The PDK used here is IHP SG13G2 with a modified .lib file: the timing, capacitance and power values were changed, while the .lef, .gds and wire RC files are unchanged. All results below are for the modified .lib, and differ from what the original PDK gives.

`src/rtl/gardner_loop_ctrl_pkg.sv`:
```
// Shared definitions for the Gardner timing-loop sequencer: state encoding
// and default widths used by the controller and its error meter.
package gardner_loop_ctrl_pkg;

    localparam int WIDTH_DEF    = 16;
    localparam int WIN_LOG2_DEF = 5;
    localparam int SHIFT_W      = 4;

    // Encoding is visible on state_o, so the values are fixed explicitly.
    typedef enum logic [1:0] {
        ST_IDLE    = 2'd0,
        ST_RESET   = 2'd1,
        ST_ACQUIRE = 2'd2,
        ST_TRACK   = 2'd3
    } loop_state_t;

endpackage

```
`src/rtl/gardner_err_meter.sv`:
```
// Windowed mean |timing error| meter. Each accepted symbol contributes its
// saturated magnitude; after 2^WIN_LOG2 symbols the mean is published with a
// one-clock win_done pulse and the accumulator restarts from zero.
module gardner_err_meter
    import gardner_loop_ctrl_pkg::*;
#(
    parameter int WIDTH    = WIDTH_DEF,
    parameter int WIN_LOG2 = WIN_LOG2_DEF
) (
    input  logic                    clk,
    input  logic                    rst_n,
    input  logic                    clear,
    input  logic                    active,
    input  logic                    sym_valid,
    input  logic signed [WIDTH-1:0] error_n,
    output logic        [WIDTH-1:0] err_mean,
    output logic                    win_done
);

    localparam int ACC_W = WIDTH + WIN_LOG2;
    localparam logic [WIDTH-1:0] MOST_NEG = {1'b1, {(WIDTH-1){1'b0}}};
    localparam logic [WIDTH-1:0] MOST_POS = {1'b0, {(WIDTH-1){1'b1}}};

    logic [WIDTH-1:0]    mag;
    logic [ACC_W-1:0]    acc;
    logic [ACC_W-1:0]    acc_sum;
    logic [WIN_LOG2-1:0] cnt;

    // Magnitude of the error; the most negative code has no positive twin,
    // so it is clamped to the largest positive value.
    always_comb begin
        mag = error_n;
        if (error_n == MOST_NEG) begin
            mag = MOST_POS;
        end else if (error_n[WIDTH-1]) begin
            mag = ~error_n + 1'b1;
        end
        acc_sum = acc + ACC_W'(mag);
    end

    // Accumulate one window; clear has priority so a fresh state starts aligned.
    always_ff @(posedge clk or negedge rst_n) begin
        if (!rst_n) begin
            acc      <= '0;
            cnt      <= '0;
            err_mean <= '0;
            win_done <= 1'b0;
        end else begin
            win_done <= 1'b0;
            if (clear) begin
                acc <= '0;
                cnt <= '0;
            end else if (active && sym_valid) begin
                if (cnt == '1) begin
                    err_mean <= acc_sum[ACC_W-1:WIN_LOG2];
                    win_done <= 1'b1;
                    acc      <= '0;
                    cnt      <= '0;
                end else begin
                    acc <= acc_sum;
                    cnt <= cnt + 1'b1;
                end
            end
        end
    end

endmodule

```
`src/rtl/gardner_loop_ctrl.sv`:
```
// Sequencer and gain scheduler for the Gardner timing-recovery loop.
// Holds the corrector in reset, acquires with high gain, tracks with low gain
// once the windowed mean |error| is below threshold, and falls back to
// acquisition (without resetting the corrector) after repeated bad windows.
module gardner_loop_ctrl
    import gardner_loop_ctrl_pkg::*;
#(
    parameter int WIDTH        = WIDTH_DEF,
    parameter int WIN_LOG2     = WIN_LOG2_DEF,
    parameter int ACQ_SYMS     = 256,
    parameter int RST_CYCLES   = 4,
    parameter int LOSS_WINDOWS = 3
) (
    input  logic                     clk,
    input  logic                     rst_n,
    input  logic                     en,
    input  logic [SHIFT_W-1:0]       acq_shift,
    input  logic [SHIFT_W-1:0]       trk_shift,
    input  logic [WIDTH-1:0]         lock_thresh,
    input  logic                     sym_clk,
    input  logic signed [WIDTH-1:0]  error_n,
    output logic                     corr_rst,
    output logic [SHIFT_W-1:0]       gardner_shift,
    output logic                     locked,
    output logic [1:0]               state_o,
    output logic [WIDTH-1:0]         err_mean,
    output logic                     win_done
);

    localparam int SYM_W  = $clog2(ACQ_SYMS + 1);
    localparam int RST_W  = $clog2(RST_CYCLES + 1);
    localparam int LOSS_W = $clog2(LOSS_WINDOWS + 1);

    localparam logic [SYM_W-1:0]  ACQ_SYMS_C = SYM_W'(ACQ_SYMS);
    localparam logic [RST_W-1:0]  RST_LAST   = RST_W'(RST_CYCLES - 1);
    localparam logic [LOSS_W-1:0] LOSS_LAST  = LOSS_W'(LOSS_WINDOWS - 1);

    loop_state_t       state_q;
    loop_state_t       state_d;
    logic [RST_W-1:0]  rst_cnt_q;
    logic [RST_W-1:0]  rst_cnt_d;
    logic [SYM_W-1:0]  sym_cnt_q;
    logic [SYM_W-1:0]  sym_cnt_d;
    logic [LOSS_W-1:0] loss_cnt_q;
    logic [LOSS_W-1:0] loss_cnt_d;
    logic              sym_d;
    logic              sym_valid;
    logic              meter_active;
    logic              meter_clear;

    // Symbol strobe edge: sym_clk registered once, rising edge marks a symbol.
    assign sym_valid    = sym_clk & ~sym_d;
    assign meter_active = (state_q == ST_ACQUIRE) || (state_q == ST_TRACK);
    assign meter_clear  = (state_d != state_q) &&
                          ((state_d == ST_ACQUIRE) || (state_d == ST_TRACK));
    assign state_o      = state_q;

    gardner_err_meter #(
        .WIDTH    (WIDTH),
        .WIN_LOG2 (WIN_LOG2)
    ) u_meter (
        .clk       (clk),
        .rst_n     (rst_n),
        .clear     (meter_clear),
        .active    (meter_active),
        .sym_valid (sym_valid),
        .error_n   (error_n),
        .err_mean  (err_mean),
        .win_done  (win_done)
    );

    // Next-state and counter updates; loss of enable overrides everything.
    always_comb begin
        state_d    = state_q;
        rst_cnt_d  = rst_cnt_q;
        sym_cnt_d  = sym_cnt_q;
        loss_cnt_d = loss_cnt_q;
        case (state_q)
            ST_IDLE: begin
                rst_cnt_d  = '0;
                sym_cnt_d  = '0;
                loss_cnt_d = '0;
                if (en) begin
                    state_d = ST_RESET;
                end
            end
            ST_RESET: begin
                if (rst_cnt_q == RST_LAST) begin
                    state_d   = ST_ACQUIRE;
                    rst_cnt_d = '0;
                    sym_cnt_d = '0;
                end else begin
                    rst_cnt_d = rst_cnt_q + 1'b1;
                end
            end
            ST_ACQUIRE: begin
                if (sym_valid && (sym_cnt_q != ACQ_SYMS_C)) begin
                    sym_cnt_d = sym_cnt_q + 1'b1;
                end
                if (win_done && (sym_cnt_q == ACQ_SYMS_C) && (err_mean < lock_thresh)) begin
                    state_d    = ST_TRACK;
                    loss_cnt_d = '0;
                end
            end
            ST_TRACK: begin
                if (win_done) begin
                    if (err_mean >= lock_thresh) begin
                        if (loss_cnt_q == LOSS_LAST) begin
                            state_d    = ST_ACQUIRE;
                            sym_cnt_d  = '0;
                            loss_cnt_d = '0;
                        end else begin
                            loss_cnt_d = loss_cnt_q + 1'b1;
                        end
                    end else begin
                        loss_cnt_d = '0;
                    end
                end
            end
            default: begin
                state_d = ST_IDLE;
            end
        endcase
        if (!en) begin
            state_d = ST_IDLE;
        end
    end

    // State, counters and outputs registered together so gain follows state.
    always_ff @(posedge clk or negedge rst_n) begin
        if (!rst_n) begin
            state_q       <= ST_IDLE;
            rst_cnt_q     <= '0;
            sym_cnt_q     <= '0;
            loss_cnt_q    <= '0;
            sym_d         <= 1'b0;
            corr_rst      <= 1'b1;
            gardner_shift <= '0;
            locked        <= 1'b0;
        end else begin
            state_q       <= state_d;
            rst_cnt_q     <= rst_cnt_d;
            sym_cnt_q     <= sym_cnt_d;
            loss_cnt_q    <= loss_cnt_d;
            sym_d         <= sym_clk;
            corr_rst      <= (state_d == ST_IDLE) || (state_d == ST_RESET);
            locked        <= (state_d == ST_TRACK);
            gardner_shift <= (state_d == ST_TRACK) ? trk_shift : acq_shift;
        end
    end

endmodule

```
`config.mk`:
```
export PLATFORM = ihp-sg13g2
export DESIGN_NAME = gardner_loop_ctrl
export DESIGN_NICKNAME = d
export VERILOG_FILES = /design/src/rtl/gardner_loop_ctrl_pkg.sv /design/src/rtl/gardner_err_meter.sv /design/src/rtl/gardner_loop_ctrl.sv
export SDC_FILE = /design/constraint.sdc
export NUM_CORES = 1
export LEC_CHECK = 0
export BUFFER_PORTS_ARGS = -buffer_cell sg13g2_buf_4
export CAP_MARGIN = 20
export CORE_MARGIN = 24
export CORE_UTILIZATION = 45
export CTS_BUF_LIST = sg13g2_buf_2
export DETAILED_ROUTE_END_ITERATION = 16
export GPL_TIMING_DRIVEN = 0
export LIB_FILES = /design/modified/sg13g2_stdcell_typ_1p20V_25C.lib
export PLACE_DENSITY = 0.64
export SLEW_MARGIN = 20
export SYNTH_ARGS = -nofsm -noshare
export SYNTH_HDL_FRONTEND = slang
export SYNTH_HIERARCHICAL = 1
export SYNTH_SLANG_ARGS = --single-unit
```
`constraint.sdc`:
```
create_clock -name clk -period 2.4 [get_ports clk]
set_input_delay 0.12 -clock clk [delete_from_list [all_inputs] [get_ports clk]]
set_output_delay 0.12 -clock clk [all_outputs]
set_load 0.01 [all_outputs]
```
`ihp-sg13g2_excerpts/config.mk`:
```
# Excerpt of ihp-sg13g2/config.mk
# The design's config.mk overrides what is set with ?=.
export DONT_USE_CELLS += \
sg13g2_lgcp_1 \
sg13g2_sighold \
sg13g2_slgcp_1 \
sg13g2_dfrbp_2
export CORE_MARGIN ?= 17.5
export PLACE_DENSITY ?= 0.65
export MIN_ROUTING_LAYER    ?= Metal2
export MAX_ROUTING_LAYER    ?= Metal5
```
`ihp-sg13g2_excerpts/tech.lef`:
```
# Excerpt of ihp-sg13g2/lef/sg13g2_tech.lef
LAYER Metal2
  TYPE ROUTING ;
  DIRECTION VERTICAL ;
  PITCH 0.48 ;
  WIDTH 0.20 ;
END Metal2
LAYER Metal3
  TYPE ROUTING ;
  DIRECTION HORIZONTAL ;
  PITCH 0.42 ;
  WIDTH 0.20 ;
END Metal3
LAYER Metal4
  TYPE ROUTING ;
  DIRECTION VERTICAL ;
  PITCH 0.48 ;
  WIDTH 0.20 ;
END Metal4
LAYER Metal5
  TYPE ROUTING ;
  DIRECTION HORIZONTAL ;
  PITCH 0.42 ;
  WIDTH 0.20 ;
END Metal5
# Excerpt of ihp-sg13g2/lef/sg13g2_stdcell.lef
SITE CoreSite
  CLASS CORE ;
  SIZE 0.48 BY 3.78 ;
END CoreSite
```
`ihp-sg13g2_excerpts/setRC.tcl`:
```
# Excerpt of ihp-sg13g2/setRC.tcl
# Resistance in kohm and capacitance in pF, per um of wire. Final timing uses extracted values instead.
set_layer_rc -layer Metal2 -resistance 2.53519E-03 -capacitance 1.69121E-04
set_layer_rc -layer Metal3 -resistance 1.54329E-03 -capacitance 1.82832E-04
set_layer_rc -layer Metal4 -resistance 6.31424E-04 -capacitance 1.66454E-04
set_layer_rc -layer Metal5 -resistance 6.84051E-04 -capacitance 8.57431E-05
set_wire_rc -signal -resistance 2.07259E-03 -capacitance 1.73072E-04
set_wire_rc -clock -resistance 2.48603E-03 -capacitance 1.44812E-04
```
`ihp-sg13g2_excerpts/modified/cells.lib`:
```
/* modified .lib (not the original values) */
/* Excerpt of the modified library that the flow read. Cells: for some kinds of gate, the type with
   the most instances after synthesis (run 1). Some cells of the worst setup path after layout (run
   1) are included. Delay tables are given for some arcs of that path, cut to the rows and columns
   near its slews and loads. Of an arc's conditions, only those that set its delay on the path are
   kept. The other tables are samples, cut to their first index points. Everything else is left out.
   */
/* /design/modified/sg13g2_stdcell_typ_1p20V_25C.lib (modified) */
library (sg13g2_stdcell_typ_1p20V_25C) {
  delay_model : table_lookup;
  capacitive_load_unit (1,pf);
  leakage_power_unit : "1pW";
  time_unit : "1ns";
  voltage_unit : "1V";
  input_threshold_pct_fall : 50;
  input_threshold_pct_rise : 50;
  nom_voltage : 1.2;
  output_threshold_pct_fall : 50;
  output_threshold_pct_rise : 50;
  slew_lower_threshold_pct_fall : 20;
  slew_lower_threshold_pct_rise : 20;
  slew_upper_threshold_pct_fall : 80;
  slew_upper_threshold_pct_rise : 80;
  power_lut_template (POWER_7x7ds1) {
    variable_1 : input_transition_time;
    variable_2 : total_output_net_capacitance;
  }
  lu_table_template (TIMING_DELAY_7x7ds1) {
    variable_1 : input_net_transition;
    variable_2 : total_output_net_capacitance;
  }
  power_lut_template (passive_POWER_7x1ds1) {
    variable_1 : input_transition_time;
  }
  cell (sg13g2_a21o_1) {
    area : 12.7008;
    pin (X) {
      direction : "output";
      function : "((A1*A2)+B1)";
      timing () {
        related_pin : "A2";
        timing_sense : positive_unate;
        timing_type : combinational;
        when : "!B1";
        cell_fall (TIMING_DELAY_7x7ds1) {
          index_1 ("0.0186, 0.0966");
          index_2 ("0.001, 0.0234, 0.039");
          values ( \
            "0.0884866, 0.145229, 0.177067", \
            "0.115988, 0.173309, 0.205093" \
          );
        }
      }
    }
    pin (A1) {
      direction : "input";
      capacitance : 0.00317957;
    }
    pin (A2) {
      direction : "input";
      capacitance : 0.00328459;
    }
    pin (B1) {
      direction : "input";
      capacitance : 0.00307901;
    }
  }
  cell (sg13g2_a21oi_1) {
    area : 9.072;
    cell_leakage_power : 105.319;
    pin (Y) {
      direction : "output";
      function : "!((A1*A2)+B1)";
    }
    pin (A1) {
      direction : "input";
      capacitance : 0.00352629;
    }
    pin (A2) {
      direction : "input";
      capacitance : 0.0035679;
    }
    pin (B1) {
      direction : "input";
      capacitance : 0.0033676;
    }
  }
  cell (sg13g2_and2_1) {
    area : 9.072;
    cell_leakage_power : 149.995;
    pin (X) {
      direction : "output";
      function : "(A*B)";
      timing () {
        related_pin : "A";
        timing_sense : positive_unate;
        timing_type : combinational;
        cell_rise (TIMING_DELAY_7x7ds1) {
          index_1 ("0.0186, 0.0966, 0.174");
          index_2 ("0.001, 0.0234, 0.039");
          values ( \
            "0.0722643, 0.147239, 0.194876", \
            "0.107351, 0.183387, 0.23094", \
            "0.130376, 0.207313, 0.255112" \
          );
        }
      }
    }
    pin (A) {
      direction : "input";
      capacitance : 0.00226288;
    }
    pin (B) {
      direction : "input";
      capacitance : 0.00225715;
    }
  }
  cell (sg13g2_buf_1) {
    area : 7.2576;
    cell_leakage_power : 105.904;
    pin (X) {
      direction : "output";
      function : "A";
    }
    pin (A) {
      direction : "input";
      capacitance : 0.00203705;
    }
  }
  cell (sg13g2_buf_8) {
    area : 23.5872;
    pin (X) {
      direction : "output";
      function : "A";
      timing () {
        related_pin : "A";
        timing_sense : positive_unate;
        timing_type : combinational;
        cell_fall (TIMING_DELAY_7x7ds1) {
          index_1 ("0.0186, 0.0966");
          index_2 ("0.001, 0.1872, 0.312");
          values ( \
            "0.0567367, 0.115726, 0.147872", \
            "0.0901782, 0.150256, 0.182456" \
          );
        }
      }
    }
    pin (A) {
      direction : "input";
      capacitance : 0.0077092;
    }
  }
  cell (sg13g2_dfrbpq_1) {
    area : 48.9888;
    cell_leakage_power : 342.046;
    pin (Q) {
      direction : "output";
      function : "IQ";
    }
    pin (CLK) {
      direction : "input";
      capacitance : 0.00296356;
      internal_power () {
        rise_power (passive_POWER_7x1ds1) {
          index_1 ("0.0186, 0.0966, 0.174");
          values ( \
            "0.0114887, 0.0110869, 0.0111144" \
          );
        }
      }
    }
    pin (D) {
      direction : "input";
      capacitance : 0.00151899;
    }
    pin (RESET_B) {
      direction : "input";
      capacitance : 0.00544273;
    }
    ff (IQ,IQN) {
      clear : "RESET_B'";
      clocked_on : "CLK";
      next_state : "D";
    }
  }
  cell (sg13g2_dfrbpq_2) {
    area : 50.8032;
    pin (Q) {
      direction : "output";
      function : "IQ";
      timing () {
        related_pin : "CLK";
        timing_sense : non_unate;
        timing_type : rising_edge;
        cell_fall (TIMING_DELAY_7x7ds1) {
          index_1 ("0.0186, 0.0966, 0.174");
          index_2 ("0.001, 0.0468");
          values ( \
            "0.148448, 0.20396", \
            "0.181892, 0.23734", \
            "0.204422, 0.259866" \
          );
        }
      }
    }
    pin (CLK) {
      direction : "input";
      capacitance : 0.00297359;
    }
    pin (D) {
      direction : "input";
      capacitance : 0.00152291;
    }
    pin (RESET_B) {
      direction : "input";
      capacitance : 0.00548987;
    }
    ff (IQ,IQN) {
      clear : "RESET_B'";
      clocked_on : "CLK";
      next_state : "D";
    }
  }
  cell (sg13g2_inv_1) {
    area : 5.4432;
    cell_leakage_power : 44.7323;
    pin (Y) {
      direction : "output";
      function : "!(A)";
      timing () {
        related_pin : "A";
        timing_sense : negative_unate;
        timing_type : combinational;
        cell_rise (TIMING_DELAY_7x7ds1) {
          index_1 ("0.0186, 0.0966");
          index_2 ("0.001, 0.0234");
          values ( \
            "0.0230325, 0.0950845", \
            "0.0446134, 0.142664" \
          );
        }
      }
    }
    pin (A) {
      direction : "input";
      capacitance : 0.00289612;
    }
  }
  cell (sg13g2_mux2_2) {
    area : 19.9584;
    cell_leakage_power : 377.336;
    pin (X) {
      direction : "output";
      function : "(!S*A0)+(S*A1)";
      timing () {
        related_pin : "A0";
        timing_sense : positive_unate;
        timing_type : combinational;
        cell_rise (TIMING_DELAY_7x7ds1) {
          index_1 ("0.0186, 0.0966");
          index_2 ("0.001, 0.0468");
          values ( \
            "0.0873111, 0.162729", \
            "0.123858, 0.19971" \
          );
        }
      }
    }
    pin (A0) {
      direction : "input";
      capacitance : 0.00313245;
    }
    pin (A1) {
      direction : "input";
      capacitance : 0.00324906;
    }
    pin (S) {
      direction : "input";
      capacitance : 0.00569766;
    }
  }
  cell (sg13g2_nand2_1) {
    area : 7.2576;
    cell_leakage_power : 78.8082;
    pin (Y) {
      direction : "output";
      function : "!(A*B)";
      internal_power () {
        related_pin : "B";
        rise_power (POWER_7x7ds1) {
          index_1 ("0.0186, 0.0966, 0.174");
          index_2 ("0.001, 0.0234, 0.039");
          values ( \
            "0.00291559, 0.00313611, 0.00309922", \
            "0.00268757, 0.00293264, 0.00294041", \
            "0.00286146, 0.00284047, 0.00289593" \
          );
        }
      }
    }
    pin (A) {
      direction : "input";
      capacitance : 0.00259734;
    }
    pin (B) {
      direction : "input";
      capacitance : 0.00268031;
    }
  }
  cell (sg13g2_nand3_1) {
    area : 9.072;
    pin (Y) {
      direction : "output";
      function : "!(A*B*C)";
      timing () {
        related_pin : "A";
        timing_sense : negative_unate;
        timing_type : combinational;
        cell_fall (TIMING_DELAY_7x7ds1) {
          index_1 ("0.0186, 0.0966");
          index_2 ("0.001, 0.0234");
          values ( \
            "0.0496404, 0.203675", \
            "0.0784453, 0.245302" \
          );
        }
      }
    }
    pin (A) {
      direction : "input";
      capacitance : 0.00259179;
    }
    pin (B) {
      direction : "input";
      capacitance : 0.00270854;
    }
    pin (C) {
      direction : "input";
      capacitance : 0.00268125;
    }
  }
  cell (sg13g2_nor2_1) {
    area : 7.2576;
    cell_leakage_power : 95.362;
    pin (Y) {
      direction : "output";
      function : "!(A+B)";
    }
    pin (A) {
      direction : "input";
      capacitance : 0.00261498;
    }
    pin (B) {
      direction : "input";
      capacitance : 0.00251039;
    }
  }
  cell (sg13g2_nor4_1) {
    area : 10.8864;
    pin (Y) {
      direction : "output";
      function : "!(A+B+C+D)";
      timing () {
        related_pin : "C";
        timing_sense : negative_unate;
        timing_type : combinational;
        cell_rise (TIMING_DELAY_7x7ds1) {
          index_1 ("0.0186, 0.0966, 0.174");
          index_2 ("0.001, 0.0234, 0.039");
          values ( \
            "0.0781051, 0.291638, 0.438288", \
            "0.0972528, 0.31231, 0.459467", \
            "0.110838, 0.331894, 0.479166" \
          );
        }
      }
    }
    pin (A) {
      direction : "input";
      capacitance : 0.0025686;
    }
    pin (B) {
      direction : "input";
      capacitance : 0.00258258;
    }
    pin (C) {
      direction : "input";
      capacitance : 0.0025562;
    }
    pin (D) {
      direction : "input";
      capacitance : 0.00243603;
    }
  }
  cell (sg13g2_o21ai_1) {
    area : 9.072;
    cell_leakage_power : 162.099;
    pin (Y) {
      direction : "output";
      function : "!((A1+A2)*B1)";
      timing () {
        related_pin : "A1";
        timing_sense : negative_unate;
        timing_type : combinational;
        cell_rise (TIMING_DELAY_7x7ds1) {
          index_1 ("0.0186, 0.0966, 0.174");
          index_2 ("0.001, 0.0234");
          values ( \
            "0.0481259, 0.161011", \
            "0.0686508, 0.184343", \
            "0.0819965, 0.204311" \
          );
        }
      }
      internal_power () {
        related_pin : "B1";
        rise_power (POWER_7x7ds1) {
          index_1 ("0.0186, 0.0966");
          index_2 ("0.001, 0.0234, 0.039");
          values ( \
            "0.00195054, 0.00254204, 0.00253326", \
            "0.0017739, 0.00227019, 0.00231508" \
          );
        }
      }
    }
    pin (A1) {
      direction : "input";
      capacitance : 0.00414701;
    }
    pin (A2) {
      direction : "input";
      capacitance : 0.00410894;
    }
    pin (B1) {
      direction : "input";
      capacitance : 0.00394784;
    }
  }
  cell (sg13g2_or4_1) {
    area : 14.5152;
    cell_leakage_power : 115.421;
    pin (X) {
      direction : "output";
      function : "(A+B+C+D)";
      timing () {
        related_pin : "A";
        timing_sense : positive_unate;
        timing_type : combinational;
        cell_rise (TIMING_DELAY_7x7ds1) {
          index_1 ("0.0186, 0.0966, 0.174");
          index_2 ("0.001, 0.0234");
          values ( \
            "0.041881, 0.0850584", \
            "0.0685906, 0.111673", \
            "0.0870474, 0.130896" \
          );
        }
      }
    }
    pin (A) {
      direction : "input";
      capacitance : 0.00207028;
    }
    pin (B) {
      direction : "input";
      capacitance : 0.00199772;
    }
    pin (C) {
      direction : "input";
      capacitance : 0.00197151;
    }
    pin (D) {
      direction : "input";
      capacitance : 0.00190583;
    }
  }
  cell (sg13g2_xnor2_1) {
    area : 14.5152;
    cell_leakage_power : 136.337;
    pin (Y) {
      direction : "output";
      function : "!(A^B)";
      timing () {
        related_pin : "A";
        timing_sense : non_unate;
        timing_type : combinational;
        cell_rise (TIMING_DELAY_7x7ds1) {
          index_1 ("0.0186, 0.0966, 0.174");
          index_2 ("0.001, 0.0234");
          values ( \
            "0.0467806, 0.160317", \
            "0.0704665, 0.187981", \
            "0.0851806, 0.211876" \
          );
        }
      }
    }
    pin (A) {
      direction : "input";
      capacitance : 0.00697102;
    }
    pin (B) {
      direction : "input";
      capacitance : 0.0063095;
    }
  }
}
```
# results with the modified .lib
# Cells and area after synthesis (run 1), for the excerpt's cell types
[synth_cells_by_type]
columns = ["lib_cell", "count", "area_um2"]
rows = [
  ["nand2_1", 90, 653.2],
  ["o21ai_1", 86, 780.2],
  ["dfrbpq_1", 66, 3233.3],
  ["a21oi_1", 45, 408.2],
  ["nor2_1", 45, 326.6],
  ["inv_1", 43, 234.1],
  ["nand3_1", 41, 372.0],
  ["buf_1", 37, 268.5],
  ["xnor2_1", 24, 348.4],
  ["and2_1", 21, 190.5],
  ["a21o_1", 19, 241.3],
  ["nor4_1", 9, 98.0],
  ["or4_1", 8, 116.1],
  ["buf_8", 6, 141.5],
  ["mux2_2", 4, 79.8],
  ["other types (20)", 175, 1966.2],
  ["all cells", 719, 9457.8],
]

# Cell delays on the worst setup path of the routed design (run 1)
# Extracted parasitics: loads include the wires, and delays are computed at the effective capacitance, not at the whole load.
[layout_launch]
kind = "register to register"
launch_clock_arrival_ns = 0.2786
[layout_arcs]
columns = ["lib_cell", "pins", "edge_in_out", "wire_delay_in_ns", "input_transition_ns", "fanout", "output_load_pF", "arc_delay_ns"]
rows = [
  ["dfrbpq_2", "CLK to Q", "rise to fall", 0.0000, 0.0501, 4, 0.0198, 0.1846],
  ["buf_4", "A to X", "fall to fall", 0.0003, 0.0384, 3, 0.0120, 0.0716],
  ["buf_2", "A to X", "fall to fall", 0.0001, 0.0221, 8, 0.0366, 0.0990],
  ["nor2b_1", "B_N to Y", "fall to fall", 0.0007, 0.0612, 1, 0.0056, 0.0708],
  ["nor4_1", "C to Y", "fall to rise", 0.0001, 0.0372, 1, 0.0054, 0.1244],
  ["nor3_1", "A to Y", "rise to fall", 0.0001, 0.1214, 1, 0.0047, 0.0614],
  ["a221oi_1", "A1 to Y", "fall to rise", 0.0000, 0.0390, 3, 0.0168, 0.2249],
  ["nand3_1", "C to Y", "rise to fall", 0.0003, 0.2358, 1, 0.0034, 0.1424],
  ["buf_2", "A to X", "fall to fall", 0.0000, 0.0793, 3, 0.0112, 0.0929],
  ["nand3_1", "B to Y", "fall to rise", 0.0002, 0.0281, 2, 0.0084, 0.0616],
  ["a21o_1", "A1 to X", "rise to rise", 0.0001, 0.0837, 2, 0.0084, 0.1180],
  ["nand3_1", "A to Y", "rise to fall", 0.0001, 0.0426, 1, 0.0031, 0.0732],
  ["buf_2", "A to X", "fall to fall", 0.0000, 0.0603, 3, 0.0151, 0.0895],
  ["a22oi_1", "B2 to Y", "fall to rise", 0.0004, 0.0325, 2, 0.0087, 0.0880],
  ["a21o_1", "B1 to X", "rise to rise", 0.0001, 0.1044, 2, 0.0088, 0.0993],
  ["nand3_1", "A to Y", "rise to fall", 0.0001, 0.0437, 1, 0.0045, 0.0836],
  ["buf_4", "A to X", "fall to fall", 0.0000, 0.0783, 4, 0.0269, 0.0982],
  ["buf_8", "A to X", "fall to fall", 0.0002, 0.0321, 3, 0.0164, 0.0674],
  ["buf_2", "A to X", "fall to fall", 0.0002, 0.0198, 8, 0.0456, 0.1087],
  ["a21o_1", "A2 to X", "fall to fall", 0.0008, 0.0740, 1, 0.0054, 0.1193],
  ["nand3_1", "B to Y", "fall to rise", 0.0000, 0.0299, 1, 0.0043, 0.0489],
]
[layout_capture]
arrival_time_ns = 2.4099
t_required_ns = 2.5671
slack_ns = 0.1572

# results with the modified .lib
==> impl_metrics.py, run 1 <==
metrics = {
    "sta": {
        "setup_viol": 0,
        "worst_slew_pin_slew_ns": 0.2997,
        "slew_violations": 0,
        "holdWs_ns": 0.1114,
        "setup-tns-final_ns": 0,
        "hold_viol_final": 0,
        "period_minus_slack_ns": 2.243,
        "post-route-period-util_pct": 93.45,
        "relSlewSlack_pct": 88.05,
        "worst_slack_ns": 0.1572,
        "clock_skew_ns": 0.01264,
        "drv_fanout": 1,
        "max_freq_ghz": 0.4459,
    },
    "logic_synthesis": {
        "synthesis.nets": 763,
        "synth_compound_area_share_pct": 19.06,
        "netlist_top_cells_count": "90 x nand2_1, 86 x o21ai_1, 66 x dfrbpq_1",
        "synthMuxAreaShare_pct": 1.611,
        "ys_seq_area_share_pct": 34.19,
        "synth_warnings": 4,
        "netlist.area_leader.share_pct": 34.19,
        "synth_area_um2": 9458,
        "synth_most_common_cell": "nand2_1",
        "synth_area_leader_cell": "dfrbpq_1",
        "synth_seq_cells": 66,
        "ys_types": 35,
        "ys.flop_type": "dfrbpq_1",
        "synth_comb_area_leader": "simple AND/OR/NAND/NOR gates",
        "synth_xor_area_share_pct": 5.678,
        "synth_simple_gate_area_share_pct": 31.06,
        "synthCells": 719,
        "netlist_top_cells_area": "dfrbpq_1 34%, o21ai_1 8.2%, nand2_1 6.9%",
        "synth_area_per_cell_um2": 13.16,
    },
    "floorplanning": {
        "die_x_um": 193.0,
        "tap_cells": 0,
        "die_area_um2": 37240,
        "num_rows": 37,
        "coreArea_um2": 20270,
        "ios": 69,
        "chipHeight_um": 193.0,
        "start_util_pct": 46.65,
    },
    "clocking": {
        "cts_tree": "built",
        "numCtsBuffers": 17,
        "cts.clk_slew.worst_paths_ns": 0.05,
        "clock-sinks": 66,
        "root_buffer": "buf_2",
        "htreeDepth": 4,
        "clkLatencyLatePin_ns": 0.29,
        "cts_buffer_depth": 2,
    },
    "route": {
        "wl_per_cell_um": 24.25,
        "drc": 0,
        "dr.pass1.iters": 4,
        "ant_nets": 0,
        "via_per_inst": 6.322,
        "drt_wl_total_mm": 21.24,
        "vias": 5538,
        "first_iter_violations": 359,
    },
    "pwr": {
        "irDropWorstVdd_mv": 9.288,
        "p_clk_share_pct": 13.6,
        "p_int_mw": 2.559,
        "p_switching_uw": 938.4,
        "leakage_nw": 636.1,
        "powerDensity_nw_per_um2": 312.1,
        "p_comb_share_pct": 33.9,
        "sw_frac_of_total_pct": 26.82,
        "pwr-share-seq_pct": 52.5,
        "finalPower_mw": 3.498,
    },
    "worst_hold_path": {
        "whs_endpoint": "u_meter/acc[0]",
        "hp-start": "error_n[0]",
        "hp-class": "in2reg",
        "hold_depth": 4,
    },
    "status": {
        "violations": "max-fanout violations",
        "status": "complete, but fails checks",
    },
    "placement": {
        "dp_worst_setup_slack_ns": -0.3521,
        "dpl_cell_area_um2": 10650,
        "post-place-cells": 822,
        "hpwl_mm": 17.04,
        "place.gp.congestion": 0.5368,
        "io_buffer_count": 61,
    },
    "worst_setup_path": {
        "crit_top_cell": "nand3_1",
        "rrSetupSlack_ns": 0.16,
        "ff2ff_path_depth": 20,
        "cp_cell_sequence": "buf_4 > buf_2 > nor2b_1 > nor4_1 > nor3_1 > a221oi_1 > nand3_1 > buf_2 > nand3_1 > a21o_1 > nand3_1 > buf_2 > a22oi_1 > a21o_1 > nand3_1 > buf_4 > buf_8 > buf_2 > a21o_1 > nand3_1",
        "end_kind": "register",
        "crit_type": "reg2reg",
        "required_ns": 2.57,
        "crit_arrival_ns": 2.41,
        "critical_path_peak_fanout": 8,
        "critical_path.max_stage_delay_ns": 0.22,
        "r2r_start": "u_meter/acc[1]",
        "crit_path_start_kind": "register",
        "r2r-end": "u_meter/err_mean[11]",
        "timing.critical_path.slowest_stage_cell": "a221oi_1",
    },
    "finish": {
        "fin_util_pct": 55.28,
        "insertedDiodeCount": 0,
        "stdcell_count": 876,
        "drive_gt1_share_pct": 14.38,
        "final_nets": 908,
        "area_delta_synth_final_pct": 18.49,
        "fin_area_um2": 11210,
    },
    "grt": {
        "grt_pass1_vias": 5271,
        "grt.overflow.total": 0,
        "grt_max_degree": 17,
        "antenna_found_initial": 0,
        "track_usage_pct": 7.560,
        "grt_first_pass_wirelength_mm": 32.86,
    },
    "flow_run": {
        "max_cap_violations": 0,
    },
}
[worst max-delay path by stage]
stage | start | end | slack, ns | cells after the start
2_1_floorplan | error_n[1] | u_meter/acc[16] | 0.47 | 18
3_3_place_gp | u_meter/err_mean[8] | u_meter/acc[14] | 0.13 | 15
3_5_place_dp | error_n[2] | u_meter/err_mean[14] | -0.35 | 22
4_1_cts | sym_cnt_q[5] | u_meter/acc[6] | 0.001 | 17
5_1_grt | error_n[2] | u_meter/err_mean[11] | -0.001 | 22
6_report | u_meter/acc[1] | u_meter/err_mean[11] | 0.16 | 20
[layer usage]
metal   track usage [%]  up-vias  wire (um)
Metal5                0        -         11
Metal4                0        4        611
Metal3            12.22      144       9596
Metal2            18.73     2553      11020
Metal1                -     2837          -
[area by class of cell]
class | instances | area, um2
flip-flops and latches | 66 | 3235
multi-input cells | 554 | 5463
clock buffers | 17 | 154.2
clock inverters | 14 | 76.20
plain buffers | 54 | 544.3
repair buffers | 126 | 1482
fillers | 1193 | 9067
inverters | 45 | 252.2
[layout by cell type (no fill, tap or decap), drive strengths merged, types with 8 or more instances in the layout]
cell and n:
a21o 19, a21oi 45, a221oi 13, a22oi 17, and2 21, and3 8
buf 187, dfrbpq 66, dlygate4sd3 10, inv 59, mux2 8, nand2 91
nand2b 25, nand3 41, nand4 16, nor2 45, nor2b 17, nor3 28
nor4 12, o21ai 86, or2 8, or4 8, xnor2 24, xor2 13
[power by group through the flow]
stage	clock network (mW)	registers [mW]	logic, mW
finish	0.477	1.84	1.19
floorplan	0	1.83	0.860
detailed placement	0	1.86	1.13
CTS	0.488	1.83	1.15
global placement	0	1.85	1.06
global route	0.542	1.85	1.28
[cell families (layout without fill, tap and decap cells)]
group,after synthesis,count (layout)
compound gates,180,180
xor+xnor,37,37
buf+inv,99,256
flops,66,66
mux,8,8
simple gates,329,329
[registers in the layout (all words and copies together), names as in the netlist]
| name | cells |
|---|---|
| state_o | 2 |
| u_meter/win_done | 1 |
| gardner_shift | 4 |
| corr_rst | 1 |
| sym_cnt_q | 9 |
| sym_d | 1 |
| u_meter/err_mean | 16 |
| u_meter/cnt | 5 |
| loss_cnt_q | 2 |
| rst_cnt_q | 3 |
| locked | 1 |
| u_meter/acc | 21 |
[timing repair]
action,CTS,global route
hold buffers,2,8
endpoints found under the setup margin,22,30
pin swaps,4,4
setup buffers,5,8
gates resized for setup,3,15
hold endpoints to repair,4,4
[worst max-delay path: cells and delay by family, from the launching register on]
kind                   cells  cell delay [ns]
AO/OA/AOI/OAI              5             0.65
flip-flops                 1             0.18
AND/OR/NAND/NOR            8             0.65
buffers and inverters      7             0.63
(Power assumes the default switching activity.)
==> run 2, diff against run 1 <==
CORE_MARGIN = 20   (was 24)
CTS_BUF_LIST = sg13g2_buf_16   (was sg13g2_buf_2)
# results with the modified .lib
==> impl_metrics.py, run 2 (synthesis gave the netlist of run 1 again) <==
metrics = {
    "clocking": {
        "clock-sinks": 66,
        "cts.clk_slew.worst_paths_ns": 0.02,
        "cts_buffer_depth": 2,
        "clkLatencyLatePin_ns": 0.18,
        "numCtsBuffers": 17,
        "root_buffer": "buf_16",
        "htreeDepth": 4,
        "cts_tree": "built",
    },
    "grt": {
        "grt_first_pass_wirelength_mm": 32.75,
        "metal3_usage_pct": 12.76,
        "grt_pass1_vias": 5280,
        "grt_max_degree": 17,
        "top_usage_layer": "Metal2",
        "grt.overflow.total": 0,
        "antenna_found_initial": 0,
        "grt_use_metal4_pct": 0.03972,
        "track_usage_pct": 8.172,
        "metal2_usage_pct": 20.82,
    },
    "worst_setup_path": {
        "critical_path_peak_fanout": 8,
        "r2r_start": "u_meter/acc[1]",
        "end_kind": "register",
        "endpoint": "u_meter/err_mean[14]",
        "cp_cell_sequence": "buf_8 > buf_2 > or4_1 > buf_4 > buf_2 > nor4_2 > and2_1 > buf_8 > buf_2 > nand2b_2 > nand3_1 > buf_2 > nand3_1 > a21o_1 > nand3_1 > a22oi_1 > a21o_1 > nand3_1 > buf_4 > buf_8 > buf_2 > nand4_1 > nand3_1",
        "crit_cells": 23,
        "crit_buf_inv": 10,
        "crit_path_start_kind": "input port",
        "r2r-end": "u_meter/acc[16]",
        "ff2ff_path_depth": 20,
        "critical_path.max_stage_delay_ns": 0.14,
        "required_ns": 2.47,
        "timing.critical_path.slowest_stage_cell": "nor4_2",
        "crit_type": "in2reg",
        "critPathLaunch": "error_n[2]",
        "crit_arrival_ns": 2.27,
        "rrSetupSlack_ns": 0.21,
        "crit_family": "simple AND/OR/NAND/NOR gates",
    },
    "floorplanning": {
        "die_x_um": 185.0,
        "die_area_um2": 34220,
        "ios": 69,
        "num_rows": 37,
        "coreArea_um2": 20210,
        "start_util_pct": 46.81,
        "tap_cells": 0,
        "chipHeight_um": 185.0,
    },
    "placement": {
        "io_buffer_count": 61,
        "place.gp.congestion": 0.5064,
        "hpwl_mm": 16.71,
        "post-place-cells": 822,
    },
    "sta": {
        "worst_slew_pin_slew_ns": 0.2852,
        "max_freq_ghz": 0.4535,
        "period_minus_slack_ns": 2.205,
        "setup_viol": 0,
        "hold_viol_final": 0,
        "slew_violations": 0,
        "clock_skew_ns": 0.006285,
        "relSlewSlack_pct": 88.63,
        "drv_fanout": 1,
        "post-route-period-util_pct": 91.87,
        "setup-tns-final_ns": 0,
    },
    "finish": {
        "drive_gt1_share_pct": 14.34,
        "stdcell_count": 865,
        "final_common_cell": "nand2_1",
        "regArea_um2": 3233,
        "largest_reg_flops": 21,
        "largest_registers": "u_meter/acc: 21 flops, u_meter/err_mean: 16 flops, sym_cnt_q: 9 flops",
        "multiInputGateArea_um2": 5449,
        "area_delta_synth_final_pct": 23.23,
        "fillCellCount": 1144,
        "final_nets": 897,
        "largest-register": "u_meter/acc",
        "final_cell_mix": "90 x nand2_1, 86 x o21ai_1, 74 x buf_1, 70 x buf_4, 66 x dfrbpq_1",
        "insertedDiodeCount": 0,
    },
    "route": {
        "first_iter_violations": 314,
        "drc": 0,
        "wl_metal2_mm": 10.65,
        "wl_per_cell_um": 24.03,
        "metal4WireLength_um": 838,
        "dr.pass1.iters": 5,
        "drt_wl_total_mm": 20.79,
        "via_per_inst": 6.320,
        "vias": 5467,
        "metal3_length_mm": 9.296,
        "ant_nets": 0,
    },
    "pwr": {
        "finalPower_mw": 4.730,
        "powerDensity_nw_per_um2": 405.8,
        "irDropWorstVdd_mv": 9.742,
        "leakage_nw": 618.7,
    },
    "flow_run": {
        "max_cap_violations": 0,
    },
    "worst_hold_path": {
        "hp-start": "en",
        "hold_depth": 3,
        "hp-class": "in2reg",
    },
    "status": {
        "status": "complete, but fails checks",
        "violations": "max-fanout violations",
    },
}
[run 2: what timing repair did]
action	4_1_cts	5_1_grt
setup buffers	3	8
hold buffers	0	1
gates resized for setup	1	15
endpoints found under the hold margin	0	1
pin swaps	4	8
endpoints found under the setup margin	21	35
[run 2: routing by layer]
metal / up-vias / part of all wire, %
Metal1: 2817 / -
Metal2: 2497 / 51
Metal3: 153 / 45
Metal4: 0 / 4.0
Metal5: - / 0
[run 2: stage by stage]
step	utilization [%]	worst slack, ns	instance area [um2]	hold slack [ns]
after global placement	51.19	0.1360	10340	0.2052
after global routing	57.68	-0.008109	11660	0.06168
after CTS	57.09	0.01206	11540	0.002530
final	57.68	0.1951	11660	0.08355
after floorplan	-	0.4738	9458	0.1487
after detailed placement	52.70	-0.3451	10650	0.2076
[run 2: power by group]
group          internal, mW  switching [mW]  total, mW
clock network          1.32           0.403       1.72
logic                 0.584           0.577       1.16
registers              1.78          0.0727       1.85
total                  3.68            1.05       4.73
[run 2: cell type report]
| class | instances | area share, % |
|---|---|---|
| Sequential cell | 66 | 27.74 |
| Clock inverter | 14 | 0.6538 |
| Timing Repair Buffer | 115 | 11.41 |
| Clock buffer | 17 | 6.616 |
| Buffer | 54 | 4.670 |
| Multi-Input combinational cell | 554 | 46.75 |
| Inverter | 45 | 2.164 |
[run 2: worst min path at each step]
stage               slack [ns]    endpoint
floorplan                 0.15       sym_d
global placement          0.21       sym_d
detailed placement        0.21       sym_d
CTS                      0.003       sym_d
global route              0.06  state_o[0]
finish                    0.08  state_o[0]
[run 2: worst min-delay path, delay by kind of cell]
| family | cells | cell delay (ns) |
|---|---|---|
| AO/OA/AOI/OAI | 2 | 0.06 |
| buffers and inverters | 1 | 0.06 |
==> run 3, diff against run 2 <==
CELL_PAD_IN_SITES_DETAIL_PLACEMENT = 0   (was unset)
CELL_PAD_IN_SITES_GLOBAL_PLACEMENT = 1   (was unset)
PLACE_DENSITY = 0.81   (was 0.64)
# results with the modified .lib
==> impl_metrics.py, run 3 (synthesis gave the netlist of run 1 again) <==
metrics = {
    "clocking": {
        "cts_buffer_depth": 2,
        "clock-sinks": 66,
        "ctsHoldBuffers": 0,
        "root_buffer": "buf_16",
        "htreeDepth": 4,
        "cts.clk_slew.worst_paths_ns": 0.02,
        "numCtsBuffers": 17,
        "clkLatencyLatePin_ns": 0.18,
        "cts_tree": "built",
    },
    "worst_setup_path": {
        "r2r_start": "u_meter/acc[1]",
        "rrSetupSlack_ns": 0.21,
        "end_kind": "register",
        "crit_path_start_kind": "input port",
        "required_ns": 2.47,
        "ff2ff_path_depth": 20,
        "crit_arrival_ns": 2.34,
        "crit_type": "in2reg",
        "critical_path_peak_fanout": 8,
        "r2r-end": "u_meter/acc[16]",
    },
    "sta": {
        "max_freq_ghz": 0.4393,
        "relSlewSlack_pct": 87.04,
        "clock_skew_ns": 0.005781,
        "drv_fanout": 1,
        "setup_viol": 0,
        "period_minus_slack_ns": 2.276,
        "hold_viol_final": 0,
        "slew_violations": 0,
        "worst_slew_pin_slew_ns": 0.3248,
        "worst_slack_ns": 0.1237,
        "post-route-period-util_pct": 94.85,
    },
    "pwr": {
        "finalPower_mw": 4.741,
        "irDropWorstVdd_mv": 15.75,
        "powerDensity_nw_per_um2": 406.0,
        "leakage_nw": 616.5,
    },
    "finish": {
        "largest-register": "u_meter/acc",
        "insertedDiodeCount": 0,
        "final_common_cell": "nand2_1",
        "final_cell_mix": "89 x nand2_1, 86 x o21ai_1, 80 x buf_1, 71 x buf_4, 66 x dfrbpq_1",
        "area_delta_synth_final_pct": 23.46,
        "fin_area_um2": 11680,
        "largest_reg_flops": 21,
        "fin_util_pct": 57.79,
        "largest_registers": "u_meter/acc: 21 flops, u_meter/err_mean: 16 flops, sym_cnt_q: 9 flops",
        "final_nets": 900,
        "drive_gt1_share_pct": 14.29,
    },
    "placement": {
        "dp_worst_setup_slack_ns": -0.3737,
        "dpl_cell_area_um2": 10650,
        "io_buffer_count": 61,
        "place.gp.congestion": 0.5009,
        "hpwl_mm": 17.01,
    },
    "flow_run": {
        "max_cap_violations": 0,
    },
    "route": {
        "drc": 0,
        "vias": 5483,
        "wl_per_cell_um": 24.19,
        "drt_wl_total_mm": 21.00,
        "first_iter_violations": 278,
        "via_per_inst": 6.317,
        "dr.pass1.iters": 5,
        "ant_nets": 0,
    },
    "grt": {
        "metal3_usage_pct": 13.31,
        "antenna_found_initial": 0,
        "grt.overflow.total": 0,
        "track_usage_pct": 8.207,
        "grt_use_metal4_pct": 0,
        "grt_first_pass_wirelength_mm": 32.86,
        "grt_pass1_vias": 5295,
        "grt_max_degree": 17,
        "top_usage_layer": "Metal2",
        "metal2_usage_pct": 20.30,
    },
    "floorplanning": {
        "tap_cells": 0,
        "die_x_um": 185.0,
        "ios": 69,
        "start_util_pct": 46.81,
        "coreArea_um2": 20210,
        "num_rows": 37,
        "die_area_um2": 34220,
        "chipHeight_um": 185.0,
    },
    "status": {
        "violations": "max-fanout violations",
        "status": "complete, but fails checks",
    },
    "worst_hold_path": {
        "hp-start": "sym_clk",
        "whs_endpoint": "sym_d",
        "hp-class": "in2reg",
        "hold_depth": 1,
    },
}
[run 3: worst max path at each step]
stage,depth (start not counted),slack (ns),end,from
5_1_grt,21,-0.001,u_meter/acc[18],error_n[15]
3_3_place_gp,15,0.12,u_meter/acc[14],u_meter/err_mean[8]
6_report,22,0.12,u_meter/acc[18],error_n[2]
4_1_cts,17,0.01,u_meter/acc[6],u_meter/err_mean[15]
3_5_place_dp,22,-0.37,u_meter/acc[18],error_n[2]
2_1_floorplan,18,0.47,u_meter/acc[16],error_n[1]
[run 3: per-stage QoR]
stage / cells / setup TNS (ns) / hold WS, ns
global placement: 780 / 0 / 0.2049
floorplan: 719 / 0 / 0.1487
finish: 868 / 0 / 0.02341
global route: 868 / -0.002344 / 0.005563
detailed placement: 822 / -4.106 / 0.2053
CTS: 858 / 0 / 0.007064
[run 3: where the power goes]
part | internal [mW] | switching (mW) | total, mW
Sequential | 1.78 | 0.0717 | 1.85
Combinational | 0.583 | 0.592 | 1.18
Clock | 1.32 | 0.400 | 1.72
Total | 3.68 | 1.06 | 4.74
[run 3: metal layers]
layer	wire length, um	share of wire (%)
Metal2	10760	51
Metal3	9468	45
Metal4	763	3.6
Metal5	6	0.029
[run 3: timing repair]
action,in CTS,in global routing
endpoints found under the hold margin,0,0
resized for setup,3,15
setup buffers,5,10
setup endpoints to repair,20,31
pin swaps,6,7
[run 3: cell type report]
| cell class | instances | area (um2) |
|---|---|---|
| inverters | 45 | 252.2 |
| repair buffers | 118 | 1343 |
| multi-input cells | 554 | 5456 |
| clock buffers | 17 | 771.1 |
| plain buffers | 54 | 546.1 |
| fillers | 1148 | 8529 |
| clock inverters | 14 | 76.20 |
| flip-flops and latches | 66 | 3233 |
[run 3: critical path, cell delays in order]
cell	delay, ns
buf_8	0.05
buf_1	0.13
or4_1	0.11
buf_4	0.07
buf_2	0.09
or3_1	0.09
buf_1	0.09
a221oi_1	0.28
o21ai_1	0.10
a221oi_1	0.16
or3_1	0.08
nand3_1	0.09
nand3_1	0.07
buf_2	0.08
a22oi_1	0.05
a21o_1	0.12
nand3_1	0.05
buf_4	0.10
buf_8	0.07
buf_2	0.12
nand4_1	0.14
nand3_1	0.09
